This run uses the IHP SG13G2 PDK with a modified .lib file. The gates' delay, capacitance and power values were changed, so the results differ from those of the original IHP SG13G2. The other PDK files (.lef, .gds, wire RC) are unchanged.

`src/rtl/dctq_sched_pkg.sv`:
```
// Shared types and constants for the DCTQ block scheduler.
// Holds the FSM state encoding and the block and bank geometry.
package dctq_sched_pkg;

    localparam int unsigned BLK_COEFS = 64;
    localparam int unsigned NBANKS    = 2;
    localparam int unsigned IDX_W     = $clog2(BLK_COEFS);

    typedef enum logic [1:0] {
        IDLE,
        LAUNCH,
        RUN
    } state_t;

endpackage

```
`src/rtl/dctq_bank_tracker.sv`:
```
// Occupancy tracking for the two input-RAM banks.
// Hands the loader its next bank and the core its read bank, and flags overflow.
module dctq_bank_tracker
    import dctq_sched_pkg::*;
(
    input  logic              clk,
    input  logic              reset,
    input  logic              wr_done,
    input  logic              blk_done,
    output logic [NBANKS-1:0] full,
    output logic              wr_bank,
    output logic              rd_bank,
    output logic              buf_full,
    output logic              ovf_err
);

    logic [NBANKS-1:0] full_q, full_d;
    logic              wr_bank_q, wr_bank_d;
    logic              rd_bank_q, rd_bank_d;
    logic              ovf_q, ovf_d;

    always_comb begin
        full_d    = full_q;
        wr_bank_d = wr_bank_q;
        rd_bank_d = rd_bank_q;
        ovf_d     = ovf_q;
        if (wr_done) begin
            if (&full_q) begin
                ovf_d = 1'b1;
            end else begin
                full_d[wr_bank_q] = 1'b1;
                wr_bank_d         = ~wr_bank_q;
            end
        end
        // A simultaneous set always targets the other bank, so both land.
        if (blk_done) begin
            full_d[rd_bank_q] = 1'b0;
            rd_bank_d         = ~rd_bank_q;
        end
    end

    always_ff @(posedge clk or posedge reset) begin
        if (reset) begin
            full_q    <= '0;
            wr_bank_q <= 1'b0;
            rd_bank_q <= 1'b0;
            ovf_q     <= 1'b0;
        end else begin
            full_q    <= full_d;
            wr_bank_q <= wr_bank_d;
            rd_bank_q <= rd_bank_d;
            ovf_q     <= ovf_d;
        end
    end

    assign full     = full_q;
    assign wr_bank  = wr_bank_q;
    assign rd_bank  = rd_bank_q;
    assign buf_full = &full_q;
    assign ovf_err  = ovf_q;

endmodule

```
`src/rtl/dctq_sched.sv`:
```
// DCTQ block scheduler: launches the core on a full bank, checks the 64
// zig-zag coefficient addresses of each block and releases the bank.
module dctq_sched
    import dctq_sched_pkg::*;
#(
    parameter int unsigned CNT_W = 16,
    parameter int unsigned TMO   = 255
) (
    input  logic             clk,
    input  logic             reset,
    input  logic             wr_done,
    output logic             wr_bank,
    output logic             buf_full,
    input  logic             core_ready,
    output logic             core_start,
    output logic             rd_bank,
    input  logic             dctq_valid,
    input  logic [IDX_W-1:0] dctq_addr,
    input  logic             out_afull,
    output logic             core_hold,
    output logic             blk_done,
    output logic [CNT_W-1:0] blk_count,
    output logic             seq_err,
    output logic             ovf_err,
    output logic             tmo_err,
    output logic             busy
);

    localparam int unsigned TMO_W = $clog2(TMO + 1);

    state_t             state_q, state_d;
    logic [TMO_W-1:0]   tmo_cnt_q, tmo_cnt_d;
    logic [IDX_W-1:0]   idx_q, idx_d;
    logic [CNT_W-1:0]   cnt_q, cnt_d;
    logic               start_q, start_d;
    logic               done_q, done_d;
    logic               seq_q, seq_d;
    logic               tmo_err_q, tmo_err_d;
    logic               hold_q;
    logic [NBANKS-1:0]  full;

    // Fed with the next-state pulse so the bank frees in the same cycle
    // blk_done is seen, keeping IDLE from relaunching the finished bank.
    dctq_bank_tracker u_bank (
        .clk      (clk),
        .reset    (reset),
        .wr_done  (wr_done),
        .blk_done (done_d),
        .full     (full),
        .wr_bank  (wr_bank),
        .rd_bank  (rd_bank),
        .buf_full (buf_full),
        .ovf_err  (ovf_err)
    );

    always_comb begin
        state_d   = state_q;
        tmo_cnt_d = tmo_cnt_q;
        idx_d     = idx_q;
        cnt_d     = cnt_q;
        done_d    = 1'b0;
        seq_d     = seq_q;
        tmo_err_d = tmo_err_q;
        if (dctq_valid && state_q != RUN) begin
            seq_d = 1'b1;
        end
        case (state_q)
            IDLE: begin
                if (full[rd_bank] && core_ready) begin
                    state_d   = LAUNCH;
                    tmo_cnt_d = '0;
                end
            end
            LAUNCH: begin
                if (!core_ready) begin
                    state_d = RUN;
                end else if (tmo_cnt_q == TMO_W'(TMO)) begin
                    state_d   = IDLE;
                    tmo_err_d = 1'b1;
                end else begin
                    tmo_cnt_d = tmo_cnt_q + 1'b1;
                end
            end
            RUN: begin
                if (dctq_valid) begin
                    if (dctq_addr != idx_q) begin
                        seq_d = 1'b1;
                    end
                    if (idx_q == IDX_W'(BLK_COEFS - 1)) begin
                        done_d  = 1'b1;
                        idx_d   = '0;
                        cnt_d   = cnt_q + 1'b1;
                        state_d = IDLE;
                    end else begin
                        idx_d = idx_q + 1'b1;
                    end
                end
            end
            default: state_d = IDLE;
        endcase
        start_d = (state_q == IDLE) && (state_d == LAUNCH);
    end

    always_ff @(posedge clk or posedge reset) begin
        if (reset) begin
            state_q   <= IDLE;
            tmo_cnt_q <= '0;
            idx_q     <= '0;
            cnt_q     <= '0;
            start_q   <= 1'b0;
            done_q    <= 1'b0;
            seq_q     <= 1'b0;
            tmo_err_q <= 1'b0;
            hold_q    <= 1'b0;
        end else begin
            state_q   <= state_d;
            tmo_cnt_q <= tmo_cnt_d;
            idx_q     <= idx_d;
            cnt_q     <= cnt_d;
            start_q   <= start_d;
            done_q    <= done_d;
            seq_q     <= seq_d;
            tmo_err_q <= tmo_err_d;
            hold_q    <= out_afull;
        end
    end

    assign core_start = start_q;
    assign blk_done   = done_q;
    assign blk_count  = cnt_q;
    assign seq_err    = seq_q;
    assign tmo_err    = tmo_err_q;
    assign core_hold  = hold_q;
    assign busy       = (state_q != IDLE);

endmodule

```
`config.mk`:
```
export PLATFORM = ihp-sg13g2
export DESIGN_NAME = dctq_sched
export DESIGN_NICKNAME = d
export VERILOG_FILES = /design/src/rtl/dctq_sched_pkg.sv /design/src/rtl/dctq_bank_tracker.sv /design/src/rtl/dctq_sched.sv
export SDC_FILE = /design/constraint.sdc
export NUM_CORES = 1
export LEC_CHECK = 0
export BUFFER_PORTS_ARGS = -buffer_cell sg13g2_buf_1
export CAP_MARGIN = 25
export CORE_MARGIN = 20
export CORE_UTILIZATION = 55
export CTS_CLUSTER_DIAMETER = 100
export CTS_CLUSTER_SIZE = 4
export DETAILED_ROUTE_END_ITERATION = 7
export GPL_ROUTABILITY_DRIVEN = 0
export LIB_FILES = /design/modified/sg13g2_stdcell_typ_1p20V_25C.lib
export MAX_ROUTING_LAYER = Metal4
export PLACE_DENSITY = 0.77
export SLEW_MARGIN = 10
export SYNTH_ARGS = -nofsm -noshare
export SYNTH_HDL_FRONTEND = slang
export SYNTH_SLANG_ARGS = --single-unit
```
`constraint.sdc`:
```
create_clock -name clk -period 2.2 [get_ports clk]
set_input_delay 0.44 -clock clk [delete_from_list [all_inputs] [get_ports clk]]
set_output_delay 0.44 -clock clk [all_outputs]
set_load 0.03 [all_outputs]
```
`ihp-sg13g2_excerpts/config.mk`:
```
# From ihp-sg13g2/config.mk (excerpt)
# A value set with ?= is a default, which the design's own settings replace.
export DONT_USE_CELLS += \
sg13g2_lgcp_1 \
sg13g2_sighold \
sg13g2_slgcp_1 \
sg13g2_dfrbp_2
export CORE_MARGIN ?= 17.5
export PLACE_DENSITY ?= 0.65
export MIN_ROUTING_LAYER    ?= Metal2
export MAX_ROUTING_LAYER    ?= Metal5
```
`ihp-sg13g2_excerpts/tech.lef`:
```
# From ihp-sg13g2/lef/sg13g2_tech.lef (excerpt)
LAYER Metal1
  TYPE ROUTING ;
  DIRECTION HORIZONTAL ;
  PITCH 0.42 ;
  WIDTH 0.16 ;
END Metal1
LAYER Metal2
  TYPE ROUTING ;
  DIRECTION VERTICAL ;
  PITCH 0.48 ;
  WIDTH 0.20 ;
END Metal2
LAYER Metal3
  TYPE ROUTING ;
  DIRECTION HORIZONTAL ;
  PITCH 0.42 ;
  WIDTH 0.20 ;
END Metal3
LAYER Metal4
  TYPE ROUTING ;
  DIRECTION VERTICAL ;
  PITCH 0.48 ;
  WIDTH 0.20 ;
END Metal4
LAYER Metal5
  TYPE ROUTING ;
  DIRECTION HORIZONTAL ;
  PITCH 0.42 ;
  WIDTH 0.20 ;
END Metal5
# From ihp-sg13g2/lef/sg13g2_stdcell.lef (excerpt)
SITE CoreSite
  CLASS CORE ;
  SIZE 0.48 BY 3.78 ;
END CoreSite
```
`ihp-sg13g2_excerpts/setRC.tcl`:
```
# From ihp-sg13g2/setRC.tcl (excerpt)
# kohm/um and pF/um, for estimates until the routed wires are extracted.
set_layer_rc -layer Metal2 -resistance 2.53519E-03 -capacitance 1.69121E-04
set_layer_rc -layer Metal3 -resistance 1.54329E-03 -capacitance 1.82832E-04
set_layer_rc -layer Metal4 -resistance 6.31424E-04 -capacitance 1.66454E-04
set_layer_rc -layer Metal5 -resistance 6.84051E-04 -capacitance 8.57431E-05
set_wire_rc -signal -resistance 2.07259E-03 -capacitance 1.73072E-04
set_wire_rc -clock -resistance 2.48603E-03 -capacitance 1.44812E-04
```
`ihp-sg13g2_excerpts/modified/cells.lib`:
```
/* Modified .lib (not the original IHP SG13G2 values) */
/* Excerpt of the modified library that the flow read. It holds, for a selection of cell families,
   the type with the most total area after synthesis. Some cells of the worst setup path after
   synthesis are included. Delay tables are given for some arcs of that path, cut to the rows and
   columns near its slews and loads. Where several tables fit an arc's edges, the slowest sets its
   delay; tables that set no delay on this path are left out. The other tables are samples, cut to
   their first index points. Everything else is left out. */
/* /design/modified/sg13g2_stdcell_typ_1p20V_25C.lib (modified) */
library (sg13g2_stdcell_typ_1p20V_25C) {
  delay_model : table_lookup;
  capacitive_load_unit (1,pf);
  leakage_power_unit : "1pW";
  time_unit : "1ns";
  voltage_unit : "1V";
  input_threshold_pct_fall : 50;
  input_threshold_pct_rise : 50;
  nom_voltage : 1.2;
  output_threshold_pct_fall : 50;
  output_threshold_pct_rise : 50;
  slew_lower_threshold_pct_fall : 20;
  slew_lower_threshold_pct_rise : 20;
  slew_upper_threshold_pct_fall : 80;
  slew_upper_threshold_pct_rise : 80;
  power_lut_template (POWER_7x7ds1) {
    variable_1 : input_transition_time;
    variable_2 : total_output_net_capacitance;
  }
  lu_table_template (TIMING_DELAY_7x7ds1) {
    variable_1 : input_net_transition;
    variable_2 : total_output_net_capacitance;
  }
  power_lut_template (passive_POWER_7x1ds1) {
    variable_1 : input_transition_time;
  }
  cell (sg13g2_a21o_1) {
    area : 12.7008;
    cell_leakage_power : 93.3946;
    pin (X) {
      direction : "output";
      function : "((A1*A2)+B1)";
      timing () {
        related_pin : "A1";
        timing_sense : positive_unate;
        timing_type : combinational;
        cell_rise (TIMING_DELAY_7x7ds1) {
          index_1 ("0.0186, 0.0966");
          index_2 ("0.001, 0.0234");
          values ( \
            "0.143768, 0.269599", \
            "0.207625, 0.333677" \
          );
        }
      }
      internal_power () {
        related_pin : "B1";
        rise_power (POWER_7x7ds1) {
          index_1 ("0.0186, 0.0966");
          index_2 ("0.001, 0.0234");
          values ( \
            "0.00405319, 0.00432307", \
            "0.0038223, 0.00405134" \
          );
        }
      }
    }
    pin (A1) {
      direction : "input";
      capacitance : 0.0033698;
      rise_capacitance : 0.00336038;
      fall_capacitance : 0.00337924;
    }
    pin (A2) {
      direction : "input";
      capacitance : 0.0034811;
      rise_capacitance : 0.00353572;
      fall_capacitance : 0.00342647;
    }
    pin (B1) {
      direction : "input";
      capacitance : 0.00326322;
      rise_capacitance : 0.00334299;
      fall_capacitance : 0.00318346;
    }
  }
  cell (sg13g2_and2_1) {
    area : 9.072;
    cell_leakage_power : 99.0792;
    pin (X) {
      direction : "output";
      function : "(A*B)";
      timing () {
        related_pin : "A";
        timing_sense : positive_unate;
        timing_type : combinational;
        cell_rise (TIMING_DELAY_7x7ds1) {
          index_1 ("0.0186, 0.0966, 0.174");
          index_2 ("0.001, 0.0234");
          values ( \
            "0.078231, 0.159397", \
            "0.116215, 0.198529", \
            "0.141141, 0.22443" \
          );
        }
      }
    }
    pin (A) {
      direction : "input";
      capacitance : 0.00305107;
      rise_capacitance : 0.00305324;
      fall_capacitance : 0.00304889;
    }
    pin (B) {
      direction : "input";
      capacitance : 0.00304334;
      rise_capacitance : 0.0031074;
      fall_capacitance : 0.00297929;
    }
  }
  cell (sg13g2_buf_2) {
    area : 9.072;
    cell_leakage_power : 170.652;
    pin (X) {
      direction : "output";
      function : "A";
      timing () {
        related_pin : "A";
        timing_sense : positive_unate;
        timing_type : combinational;
        cell_rise (TIMING_DELAY_7x7ds1) {
          index_1 ("0.0186, 0.0966");
          index_2 ("0.001, 0.0468");
          values ( \
            "0.0543863, 0.122416", \
            "0.0907031, 0.159781" \
          );
        }
      }
    }
    pin (A) {
      direction : "input";
      capacitance : 0.00311692;
      rise_capacitance : 0.00316897;
      fall_capacitance : 0.00306487;
    }
  }
  cell (sg13g2_dfrbpq_1) {
    area : 48.9888;
    cell_leakage_power : 311.415;
    pin (Q) {
      direction : "output";
      function : "IQ";
      timing () {
        related_pin : "CLK";
        timing_sense : non_unate;
        timing_type : rising_edge;
        cell_rise (TIMING_DELAY_7x7ds1) {
          index_1 ("0.0186, 0.0966, 0.174");
          index_2 ("0.001, 0.0234");
          values ( \
            "0.167254, 0.237065", \
            "0.207455, 0.277881", \
            "0.234921, 0.305218" \
          );
        }
      }
    }
    pin (CLK) {
      direction : "input";
      capacitance : 0.00357289;
      rise_capacitance : 0.00383046;
      fall_capacitance : 0.00327238;
      internal_power () {
        rise_power (passive_POWER_7x1ds1) {
          index_1 ("0.0186, 0.0966");
          values ( \
            "0.0123724, 0.0119398" \
          );
        }
      }
    }
    pin (D) {
      direction : "input";
      capacitance : 0.00183131;
      rise_capacitance : 0.00181829;
      fall_capacitance : 0.00184434;
    }
    pin (RESET_B) {
      direction : "input";
      capacitance : 0.00656179;
      rise_capacitance : 0.0065746;
      fall_capacitance : 0.00655111;
    }
    ff (IQ,IQN) {
      clear : "RESET_B'";
      clocked_on : "CLK";
      next_state : "D";
    }
  }
  cell (sg13g2_inv_1) {
    area : 5.4432;
    cell_leakage_power : 52.9227;
    pin (Y) {
      direction : "output";
      function : "!(A)";
      timing () {
        related_pin : "A";
        timing_sense : negative_unate;
        timing_type : combinational;
        cell_rise (TIMING_DELAY_7x7ds1) {
          index_1 ("0.0186, 0.0966");
          index_2 ("0.001, 0.0234, 0.039");
          values ( \
            "0.0269398, 0.111215, 0.167859", \
            "0.0521818, 0.166866, 0.225768" \
          );
        }
      }
    }
    pin (A) {
      direction : "input";
      capacitance : 0.00266673;
      rise_capacitance : 0.00271486;
      fall_capacitance : 0.00261861;
    }
  }
  cell (sg13g2_mux2_1) {
    area : 18.144;
    cell_leakage_power : 162.584;
    pin (X) {
      direction : "output";
      function : "(!S*A0)+(S*A1)";
      timing () {
        related_pin : "A0";
        timing_sense : positive_unate;
        timing_type : combinational;
        cell_rise (TIMING_DELAY_7x7ds1) {
          index_1 ("0.0186, 0.0966, 0.174");
          index_2 ("0.001, 0.0234");
          values ( \
            "0.143083, 0.270982", \
            "0.207401, 0.335903", \
            "0.251169, 0.381288" \
          );
        }
      }
    }
    pin (A0) {
      direction : "input";
      capacitance : 0.00261372;
      rise_capacitance : 0.00265363;
      fall_capacitance : 0.0025738;
    }
    pin (A1) {
      direction : "input";
      capacitance : 0.00271153;
      rise_capacitance : 0.00275129;
      fall_capacitance : 0.00267178;
    }
    pin (S) {
      direction : "input";
      capacitance : 0.00474729;
      rise_capacitance : 0.00479079;
      fall_capacitance : 0.00470379;
    }
  }
  cell (sg13g2_nand3_1) {
    area : 9.072;
    cell_leakage_power : 88.9285;
    pin (Y) {
      direction : "output";
      function : "!(A*B*C)";
      timing () {
        related_pin : "C";
        timing_sense : negative_unate;
        timing_type : combinational;
        cell_fall (TIMING_DELAY_7x7ds1) {
          index_1 ("0.0186, 0.0966, 0.174");
          index_2 ("0.001, 0.0234, 0.039");
          values ( \
            "0.0982999, 0.331122, 0.490962", \
            "0.142576, 0.384872, 0.545569", \
            "0.171809, 0.430315, 0.593128" \
          );
        }
      }
    }
    pin (A) {
      direction : "input";
      capacitance : 0.0037437;
      rise_capacitance : 0.00379046;
      fall_capacitance : 0.00369694;
    }
    pin (B) {
      direction : "input";
      capacitance : 0.00391234;
      rise_capacitance : 0.00404938;
      fall_capacitance : 0.00377529;
    }
    pin (C) {
      direction : "input";
      capacitance : 0.00387292;
      rise_capacitance : 0.00403033;
      fall_capacitance : 0.00371552;
    }
  }
  cell (sg13g2_nand4_1) {
    area : 10.8864;
    pin (Y) {
      direction : "output";
      function : "!(A*B*C*D)";
      timing () {
        related_pin : "D";
        timing_sense : negative_unate;
        timing_type : combinational;
        cell_fall (TIMING_DELAY_7x7ds1) {
          index_1 ("0.0966, 0.174, 0.3294, 0.6408");
          index_2 ("0.001, 0.0234, 0.039");
          values ( \
            "0.187126, 0.498774, 0.710179", \
            "0.21758, 0.53911, 0.75144", \
            "0.262283, 0.608906, 0.826575", \
            "0.32273, 0.726488, 0.959074" \
          );
        }
      }
    }
    pin (A) {
      direction : "input";
      capacitance : 0.00373234;
      rise_capacitance : 0.00377321;
      fall_capacitance : 0.00369145;
    }
    pin (B) {
      direction : "input";
      capacitance : 0.00391344;
      rise_capacitance : 0.00403907;
      fall_capacitance : 0.0037878;
    }
    pin (C) {
      direction : "input";
      capacitance : 0.00393779;
      rise_capacitance : 0.00407995;
      fall_capacitance : 0.00379564;
    }
    pin (D) {
      direction : "input";
      capacitance : 0.00389914;
      rise_capacitance : 0.00405765;
      fall_capacitance : 0.00374065;
    }
  }
  cell (sg13g2_nor2_1) {
    area : 7.2576;
    cell_leakage_power : 52.2418;
    pin (Y) {
      direction : "output";
      function : "!(A+B)";
    }
    pin (A) {
      direction : "input";
      capacitance : 0.0035576;
      rise_capacitance : 0.00352425;
      fall_capacitance : 0.00359094;
    }
    pin (B) {
      direction : "input";
      capacitance : 0.0034153;
      rise_capacitance : 0.00350154;
      fall_capacitance : 0.00332905;
    }
  }
  cell (sg13g2_nor3_2) {
    area : 16.3296;
    pin (Y) {
      direction : "output";
      function : "!(A+B+C)";
      timing () {
        related_pin : "B";
        timing_sense : negative_unate;
        timing_type : combinational;
        cell_rise (TIMING_DELAY_7x7ds1) {
          index_1 ("0.174, 0.3294");
          index_2 ("0.001, 0.0468, 0.078");
          values ( \
            "0.114186, 0.357143, 0.509003", \
            "0.133999, 0.412144, 0.56772" \
          );
        }
      }
    }
    pin (A) {
      direction : "input";
      capacitance : 0.00673884;
      rise_capacitance : 0.00666187;
      fall_capacitance : 0.0068158;
    }
    pin (B) {
      direction : "input";
      capacitance : 0.00672961;
      rise_capacitance : 0.00672768;
      fall_capacitance : 0.00673152;
    }
    pin (C) {
      direction : "input";
      capacitance : 0.00651906;
      rise_capacitance : 0.00671949;
      fall_capacitance : 0.00631863;
    }
  }
  cell (sg13g2_o21ai_1) {
    area : 9.072;
    cell_leakage_power : 88.648;
    pin (Y) {
      direction : "output";
      function : "!((A1+A2)*B1)";
      timing () {
        related_pin : "A1";
        timing_sense : negative_unate;
        timing_type : combinational;
        cell_rise (TIMING_DELAY_7x7ds1) {
          index_1 ("0.0186, 0.0966, 0.174");
          index_2 ("0.001, 0.0234");
          values ( \
            "0.0815466, 0.272825", \
            "0.116325, 0.312359", \
            "0.138938, 0.346193" \
          );
        }
      }
    }
    pin (A1) {
      direction : "input";
      capacitance : 0.00300068;
      rise_capacitance : 0.00308312;
      fall_capacitance : 0.00291824;
    }
    pin (A2) {
      direction : "input";
      capacitance : 0.00297313;
      rise_capacitance : 0.00313951;
      fall_capacitance : 0.00280676;
    }
    pin (B1) {
      direction : "input";
      capacitance : 0.00285657;
      rise_capacitance : 0.00293666;
      fall_capacitance : 0.00277648;
    }
  }
  cell (sg13g2_xnor2_1) {
    area : 14.5152;
    cell_leakage_power : 116.86;
    pin (Y) {
      direction : "output";
      function : "!(A^B)";
      timing () {
        related_pin : "B";
        timing_sense : positive_unate;
        timing_type : combinational;
        when : "A";
        cell_fall (TIMING_DELAY_7x7ds1) {
          index_1 ("0.174, 0.3294, 0.6408");
          index_2 ("0.001, 0.0234");
          values ( \
            "0.127243, 0.223959", \
            "0.157646, 0.257054", \
            "0.198818, 0.302316" \
          );
        }
      }
      internal_power () {
        related_pin : "B";
        rise_power (POWER_7x7ds1) {
          index_1 ("0.0186, 0.0966");
          index_2 ("0.001, 0.0234, 0.039");
          values ( \
            "0.00525008, 0.00522826, 0.00510915", \
            "0.00502753, 0.00513158, 0.00510629" \
          );
        }
      }
    }
    pin (A) {
      direction : "input";
      capacitance : 0.00775807;
      rise_capacitance : 0.00780387;
      fall_capacitance : 0.00771227;
    }
    pin (B) {
      direction : "input";
      capacitance : 0.00702187;
      rise_capacitance : 0.00705126;
      fall_capacitance : 0.00699247;
    }
  }
}
```
(results with the modified .lib)
Word level (Yosys, flattened, before mapping)
Cells that the tools add are included.
{"block": "classes", "addsub": 3, "n_mul": 0, "div_mod_pow": 0, "magnitude_cmp": 4, "n_eq_ne": 10, "shifts": 0, "n_mux": 27, "bitwise_logic": 6, "reduce_logical": 15}
{"cell": "8-bit two-way mux", "count": 3}
{"cell": "16-bit by 1-bit adder with 16-bit output, second input constant", "count": 1}
{"cell": "2-bit two-way mux", "count": 8}
{"cell": "8-bit case mux with 2 select lines", "count": 1}
{"cell": "1-bit two-way mux", "count": 11}
{"cell": "3-bit AND reduction", "count": 3}
{"cell": "8-bit by 1-bit adder with 8-bit output, second input constant", "count": 1}
{"cell": "8-bit equality test, second input constant", "count": 1}
{"cell": "2-bit inequality test, second input constant", "count": 4}
{"cell": "6-bit by 1-bit adder with 6-bit output, second input constant", "count": 1}
{"cell": "6-bit equality test, second input constant", "count": 1}
{"cell": "6-bit two-way mux", "count": 1}
{"cell": "6-bit inequality test", "count": 1}
{"cell": "2-bit case mux with 3 select lines", "count": 1}
{"cell": "2-bit AND reduction", "count": 3}
{"cell": "1-bit logical AND", "count": 5}
{"cell": "2-bit by 1-bit equality test with 1-bit output, second input constant", "count": 2}
{"cell": "1-bit by 2-bit < comparator with 1-bit output, second input constant", "count": 2}
{"cell": "4-bit AND reduction", "count": 1}
{"cell": "2-bit nonzero test", "count": 2}
{"cell": "1-bit NOT", "count": 3}
{"cell": "2-bit bitwise AND", "count": 1}
{"cell": "1-bit demux with 1-bit select", "count": 2}
{"cell": "2-bit equality test, second input constant", "count": 1}
{"cell": "other kinds (4)", "count": 5}
{"block": "totals", "register_bits": 42, "latch_bits": 0, "ram_bits": 0, "rom_bits": 0, "inputBits": 12, "output_inout_bits": 26, "wordCells": 78, "mem_count": 0}

Logic depth before layout (Yosys ltp)
{"block": "logic_depth", "word_depth": 9, "mapped_depth": 6, "mapped_depth_nobuf": 5}

Cells and area by module
From an unflattened synthesis, not the netlist that was laid out.
{"block": "unflattened", "hier_cells": 175, "hier_area_um2": 3490.9}
{"mod": "dctq_sched", "instances": 1, "cells_per_inst": 158, "area_each_um2": 3126.2, "seq_area_each_um2": 1812.6}
{"mod": "dctq_bank_tracker", "instances": 1, "cells_per_inst": 17, "area_each_um2": 364.7, "seq_area_each_um2": 244.9}

Worst setup path after synthesis
OpenSTA, ideal clock, no wires.
{"block": "synth_timing", "path_type": "input to register", "start": "input port dctq_valid", "end": "register cnt_q[3] (netlist: blk_count[3])", "setup_ps": 138, "t_arrival_ps": 1563, "t_required_ps": 2062, "slack_ps": 500, "cell_stages": 4, "path_buffers": 0, "cell_sequence": "nand3_1 -> nor3_2 -> nand4_1 -> xnor2_1"}
{"block": "synth_between", "elab_chain_cells": 1}
{"element": "start, declared", "line_no": "dctq_sched.sv:17", "source": "input logic dctq_valid,"}
{"element": "3-bit AND reduction (no source line)"}
{"element": "end signal, assigned", "line_no": "dctq_sched.sv:119", "source": "cnt_q <= cnt_d;"}
{"element": "end, declared", "line_no": "dctq_sched.sv:34", "source": "logic [CNT_W-1:0] cnt_q, cnt_d;"}
No other way between the ends.
A chain may end at the register's enable or synchronous reset.

Worst setup path in the final report
{"block": "layout_timing", "start": "register idx_q[3]", "end": "register cnt_q[14] (netlist: blk_count[14])"}
{"block": "layout_between", "elab_chain_cells": 2}
{"element": "start, declared", "line_no": "dctq_sched.sv:33", "source": "logic [IDX_W-1:0] idx_q, idx_d;"}
{"element": "start signal, assigned", "line_no": "dctq_sched.sv:118", "source": "idx_q <= idx_d;"}
{"element": "6-bit equality test", "line_no": "dctq_sched.sv:89", "source": "if (idx_q == IDX_W'(BLK_COEFS - 1)) begin"}
{"element": "3-bit AND reduction (no source line)"}
No other way between the ends.

The excerpt's cells in the synthesized netlist
{"cell": "dfrbpq_1", "count": 42, "total_area_um2": 2057.5}
{"cell": "xnor2_1", "count": 24, "total_area_um2": 348.4}
{"cell": "a21o_1", "count": 8, "total_area_um2": 101.6}
{"cell": "nand3_1", "count": 11, "total_area_um2": 99.8}
{"cell": "nand4_1", "count": 9, "total_area_um2": 98.0}
{"cell": "o21ai_1", "count": 8, "total_area_um2": 72.6}
{"cell": "and2_1", "count": 6, "total_area_um2": 54.4}
{"cell": "mux2_1", "count": 2, "total_area_um2": 36.3}
{"cell": "nor2_1", "count": 5, "total_area_um2": 36.3}
{"cell": "inv_1", "count": 6, "total_area_um2": 32.7}
{"cell": "nor3_2", "count": 1, "total_area_um2": 16.3}
{"cell": "buf_2", "count": 1, "total_area_um2": 9.1}
{"cell": "other types (13)", "count": 45, "total_area_um2": 471.7}
{"cell": "all cells", "count": 168, "total_area_um2": 3434.7}

Cell delays on the worst setup path before layout
OpenSTA, ideal clock, no wires.
{"block": "synth_launch", "path_type": "input to register", "input_arrival_ns": 0.4400}
{"cell": "nand3_1", "pins": "C -> Y", "edge_in_out": "rise -> fall", "input_transition_ns": 0.0000, "load_cap_pF": 0.0197, "cell_delay_ns": 0.2801}
{"cell": "nor3_2", "pins": "B -> Y", "edge_in_out": "fall -> rise", "input_transition_ns": 0.3201, "load_cap_pF": 0.0359, "cell_delay_ns": 0.3429}
{"cell": "nand4_1", "pins": "D -> Y", "edge_in_out": "rise -> fall", "input_transition_ns": 0.3273, "load_cap_pF": 0.0070, "cell_delay_ns": 0.3543}
{"cell": "xnor2_1", "pins": "B -> Y", "edge_in_out": "fall -> fall", "input_transition_ns": 0.2482, "load_cap_pF": 0.0018, "cell_delay_ns": 0.1454}
{"block": "synth_path_end", "t_arrival_ns": 1.5628, "t_required_ns": 2.0624, "slack_ns": 0.4997}

(results with the modified .lib)
==> results.json <==
{
  "status": "finished clean",
  "crit_family": "simple AND/OR/NAND/NOR gates",
  "skew_ns": 0.00610,
  "nFillCells": 297,
  "crit_chain": "nand4_1 -> buf_1 -> nor4_2 -> buf_2 -> nand4_1 -> xnor2_1",
  "worst_pin_slew_ns": 0.412,
  "cts_root_buf": "buf_4",
  "grt_max_degree": 9,
  "maxCapViolations": 0,
  "cp.required_ns": 2.30,
  "cp_slowest_stage_delay_ns": 0.32,
  "critPathMaxFanout": 7,
  "numPortBuffers": 37,
  "taps": 0,
  "syn_inst": 168,
  "cts_resized": 0,
  "path_common_cell": "nand4_1",
  "cts_tree": "done",
  "start_util_pct": 57.7,
  "dr.pass1.iters": 4,
  "drv_fanout": 0,
  "crit_arrival_ns": 1.92,
  "n_antenna_cell": 0,
  "nNetsFinal": 238,
  "post-cts-setup-buffer-count": 0,
  "clock-sinks": 42,
  "hp-class": "in -> reg",
  "setup_tns_ns": 0,
  "clkTransAtPathRegs_ns": 0.05,
  "hold_slack_ns": 0.291,
  "drive_above_1_share_pct": 8.26,
  "irDropWorstVdd_mv": 7.44,
  "antenna_found_initial": 0,
  "first_global_vias": 1449,
  "end_kind": "flop",
  "finalSetupViolCount": 0,
  "wl_per_cell_um": 24.7,
  "ys_types": 25,
  "rsz0062_at_grt": "no",
  "hold_viol_final": 0,
  "period_needed_ns": 1.82,
  "synth-seq-area-share_pct": 59.9,
  "yosysTopAreaCell": "dfrbpq_1",
  "cp-start-kind": "flop",
  "first_iter_violations": 80,
  "place_area_um2": 3780,
  "layout_common_cells": "48 x buf_1, 42 x dfrbpq_1, 24 x xnor2_1, 11 x nand3_1, 11 x nand2_1",
  "multiInputGateArea_um2": 1330,
  "seqCellArea_um2": 2060,
  "slew-limit-headroom_pct": 83.6,
  "min_period_over_period_pct": 82.8,
  "via_per_inst": 6.00,
  "fmax_ghz": 0.549,
  "area_growth_pct": 15.3,
  "ys_ff_latch": 42,
  "grt_overflow": 0,
  "htreeDepth": 3,
  "layout_commonest_cell": "buf_1",
  "synth.area.top_cells": "dfrbpq_1 60%, xnor2_1 10%, a21o_1 3.0%, nand3_1 2.9%, nand4_1 2.9%",
  "grt_pass1_wl_mm": 9.32,
  "ios": 38,
  "syn_avg_cell_area_um2": 20.4,
  "wl_mm": 5.68,
  "die_w_um": 119,
  "syn-num-nets": 180,
  "cts_inserted_buffers": 9,
  "drv_slew": 0,
  "critical_path_class": "reg -> reg",
  "drc": 0,
  "grtUsageTotal_pct": 8.45,
  "p_leak_nw": 112,
  "cellPowerDensity_nw_per_um2": 503,
  "die_area_um2": 14200,
  "postCtsHoldBufs": 0,
  "fin_area_um2": 3960,
  "core_area_um2": 5950,
  "yosysWarnings": 1,
  "synth_top_cell_area_share_pct": 59.9,
  "synth_area_um2": 3430,
  "crit_buf_inv": 2,
  "rows": 20,
  "dp.final_hpwl_mm": 4.43,
  "clkLatencyLatePin_ns": 0.23,
  "cts_buffer_depth": 2,
  "num_vias": 1379,
  "crit_slowest_cell": "nor4_2",
  "die_height_um": 119,
  "detail-route-antenna-nets": 0
}
[per-layer routing]
layer   routed length (µm)  global-route usage (%)  share of wire, %  vias to the layer above
Metal1                   -                       -                 -                      739
Metal2                3460                    17.4                61                      628
Metal3                2160                    8.05                38                       12
Metal4                  60                       0               1.1                        0
Metal5                   0                       -                 0                        -
[power by group]
| part | internal [mW] | switching, mW |
|---|---|---|
| logic | 0.0814 | 0.159 |
| clock network | 0.198 | 0.199 |
| registers | 1.27 | 0.0816 |
[sequential cells by signal, summed over array words and instances (netlist names)]
| signal | count |
|---|---|
| core_hold | 1 |
| u_bank.full | 2 |
| seq_err | 1 |
| blk_count | 16 |
| idx_q | 6 |
| state_q | 2 |
| u_bank.rd_bank | 1 |
| core_start | 1 |
| tmo_err | 1 |
| u_bank.wr_bank | 1 |
| tmo_cnt_q | 8 |
| u_bank.ovf_err | 1 |
| blk_done | 1 |
[cell type report]
class                   instances  area share [%]
multi-input cells             118            33.5
repair buffers                 49            9.02
inverters                       6           0.825
flip-flops and latches         42            51.9
clock buffers                  15            4.67
[cell usage after synthesis, drive strengths merged]
cell type / n
o21ai: 8
mux2: 2
dfrbpq: 42
xnor2: 24
a21oi: 7
nand3: 11
nand3b: 2
buf: 2
and2: 6
and4: 3
nor2: 5
nand4: 9
nor4: 3
inv: 6
and3: 2
nor2b: 3
a21o: 8
nor3: 5
xor2: 6
nand2: 11
nand2b: 3
[worst reg2reg max path, stage by stage, from the launching register on]
cell	delay [ns]
dfrbpq_1	0.29
nand4_1	0.25
buf_1	0.15
nor4_2	0.32
buf_2	0.22
nand4_1	0.30
xnor2_1	0.15
[stage by stage]
stage / worst slack, ns / power (mW) / std cells / utilization [%]
floorplan: 0.281 / 1.53 / 168 / -
global placement: 0.291 / 1.59 / 215 / 63.4
detailed placement: 0.201 / 1.61 / 215 / 63.4
CTS: 0.394 / 2.00 / 230 / 66.6
global route: 0.226 / 2.07 / 230 / 66.6
finish: 0.378 / 1.99 / 230 / 66.6
[cell families (layout without fill, tap and decap cells)]
kind of cell,Yosys count,count (layout),synth area share (%)
DFF,42,42,59.9
muxes,2,2,1.06
xor gates and xnor gates,30,30,12.7
buffers and inverters,8,70,1.43
and+or+nand+nor,63,63,17.9
AOI/OAI and AO/OA,23,23,7.08
[worst paths after layout]
check / slack [ns] / from / endpoint / cells past startpoint
max in group asynchronous: 1.19 / reset / core_start / 4
worst min register to register: 0.31 / blk_count[15] / blk_count[15] / 1
worst max register to register: 0.38 / idx_q[3] / blk_count[14] / 6
worst max-delay path: 0.38 / idx_q[3] / blk_count[14] / 6
min in group asynchronous: 0.70 / reset / blk_count[2] / 3
worst min-delay path: 0.29 / out_afull / core_hold / 1
Note: power is estimated with default switching activity, not from simulation.
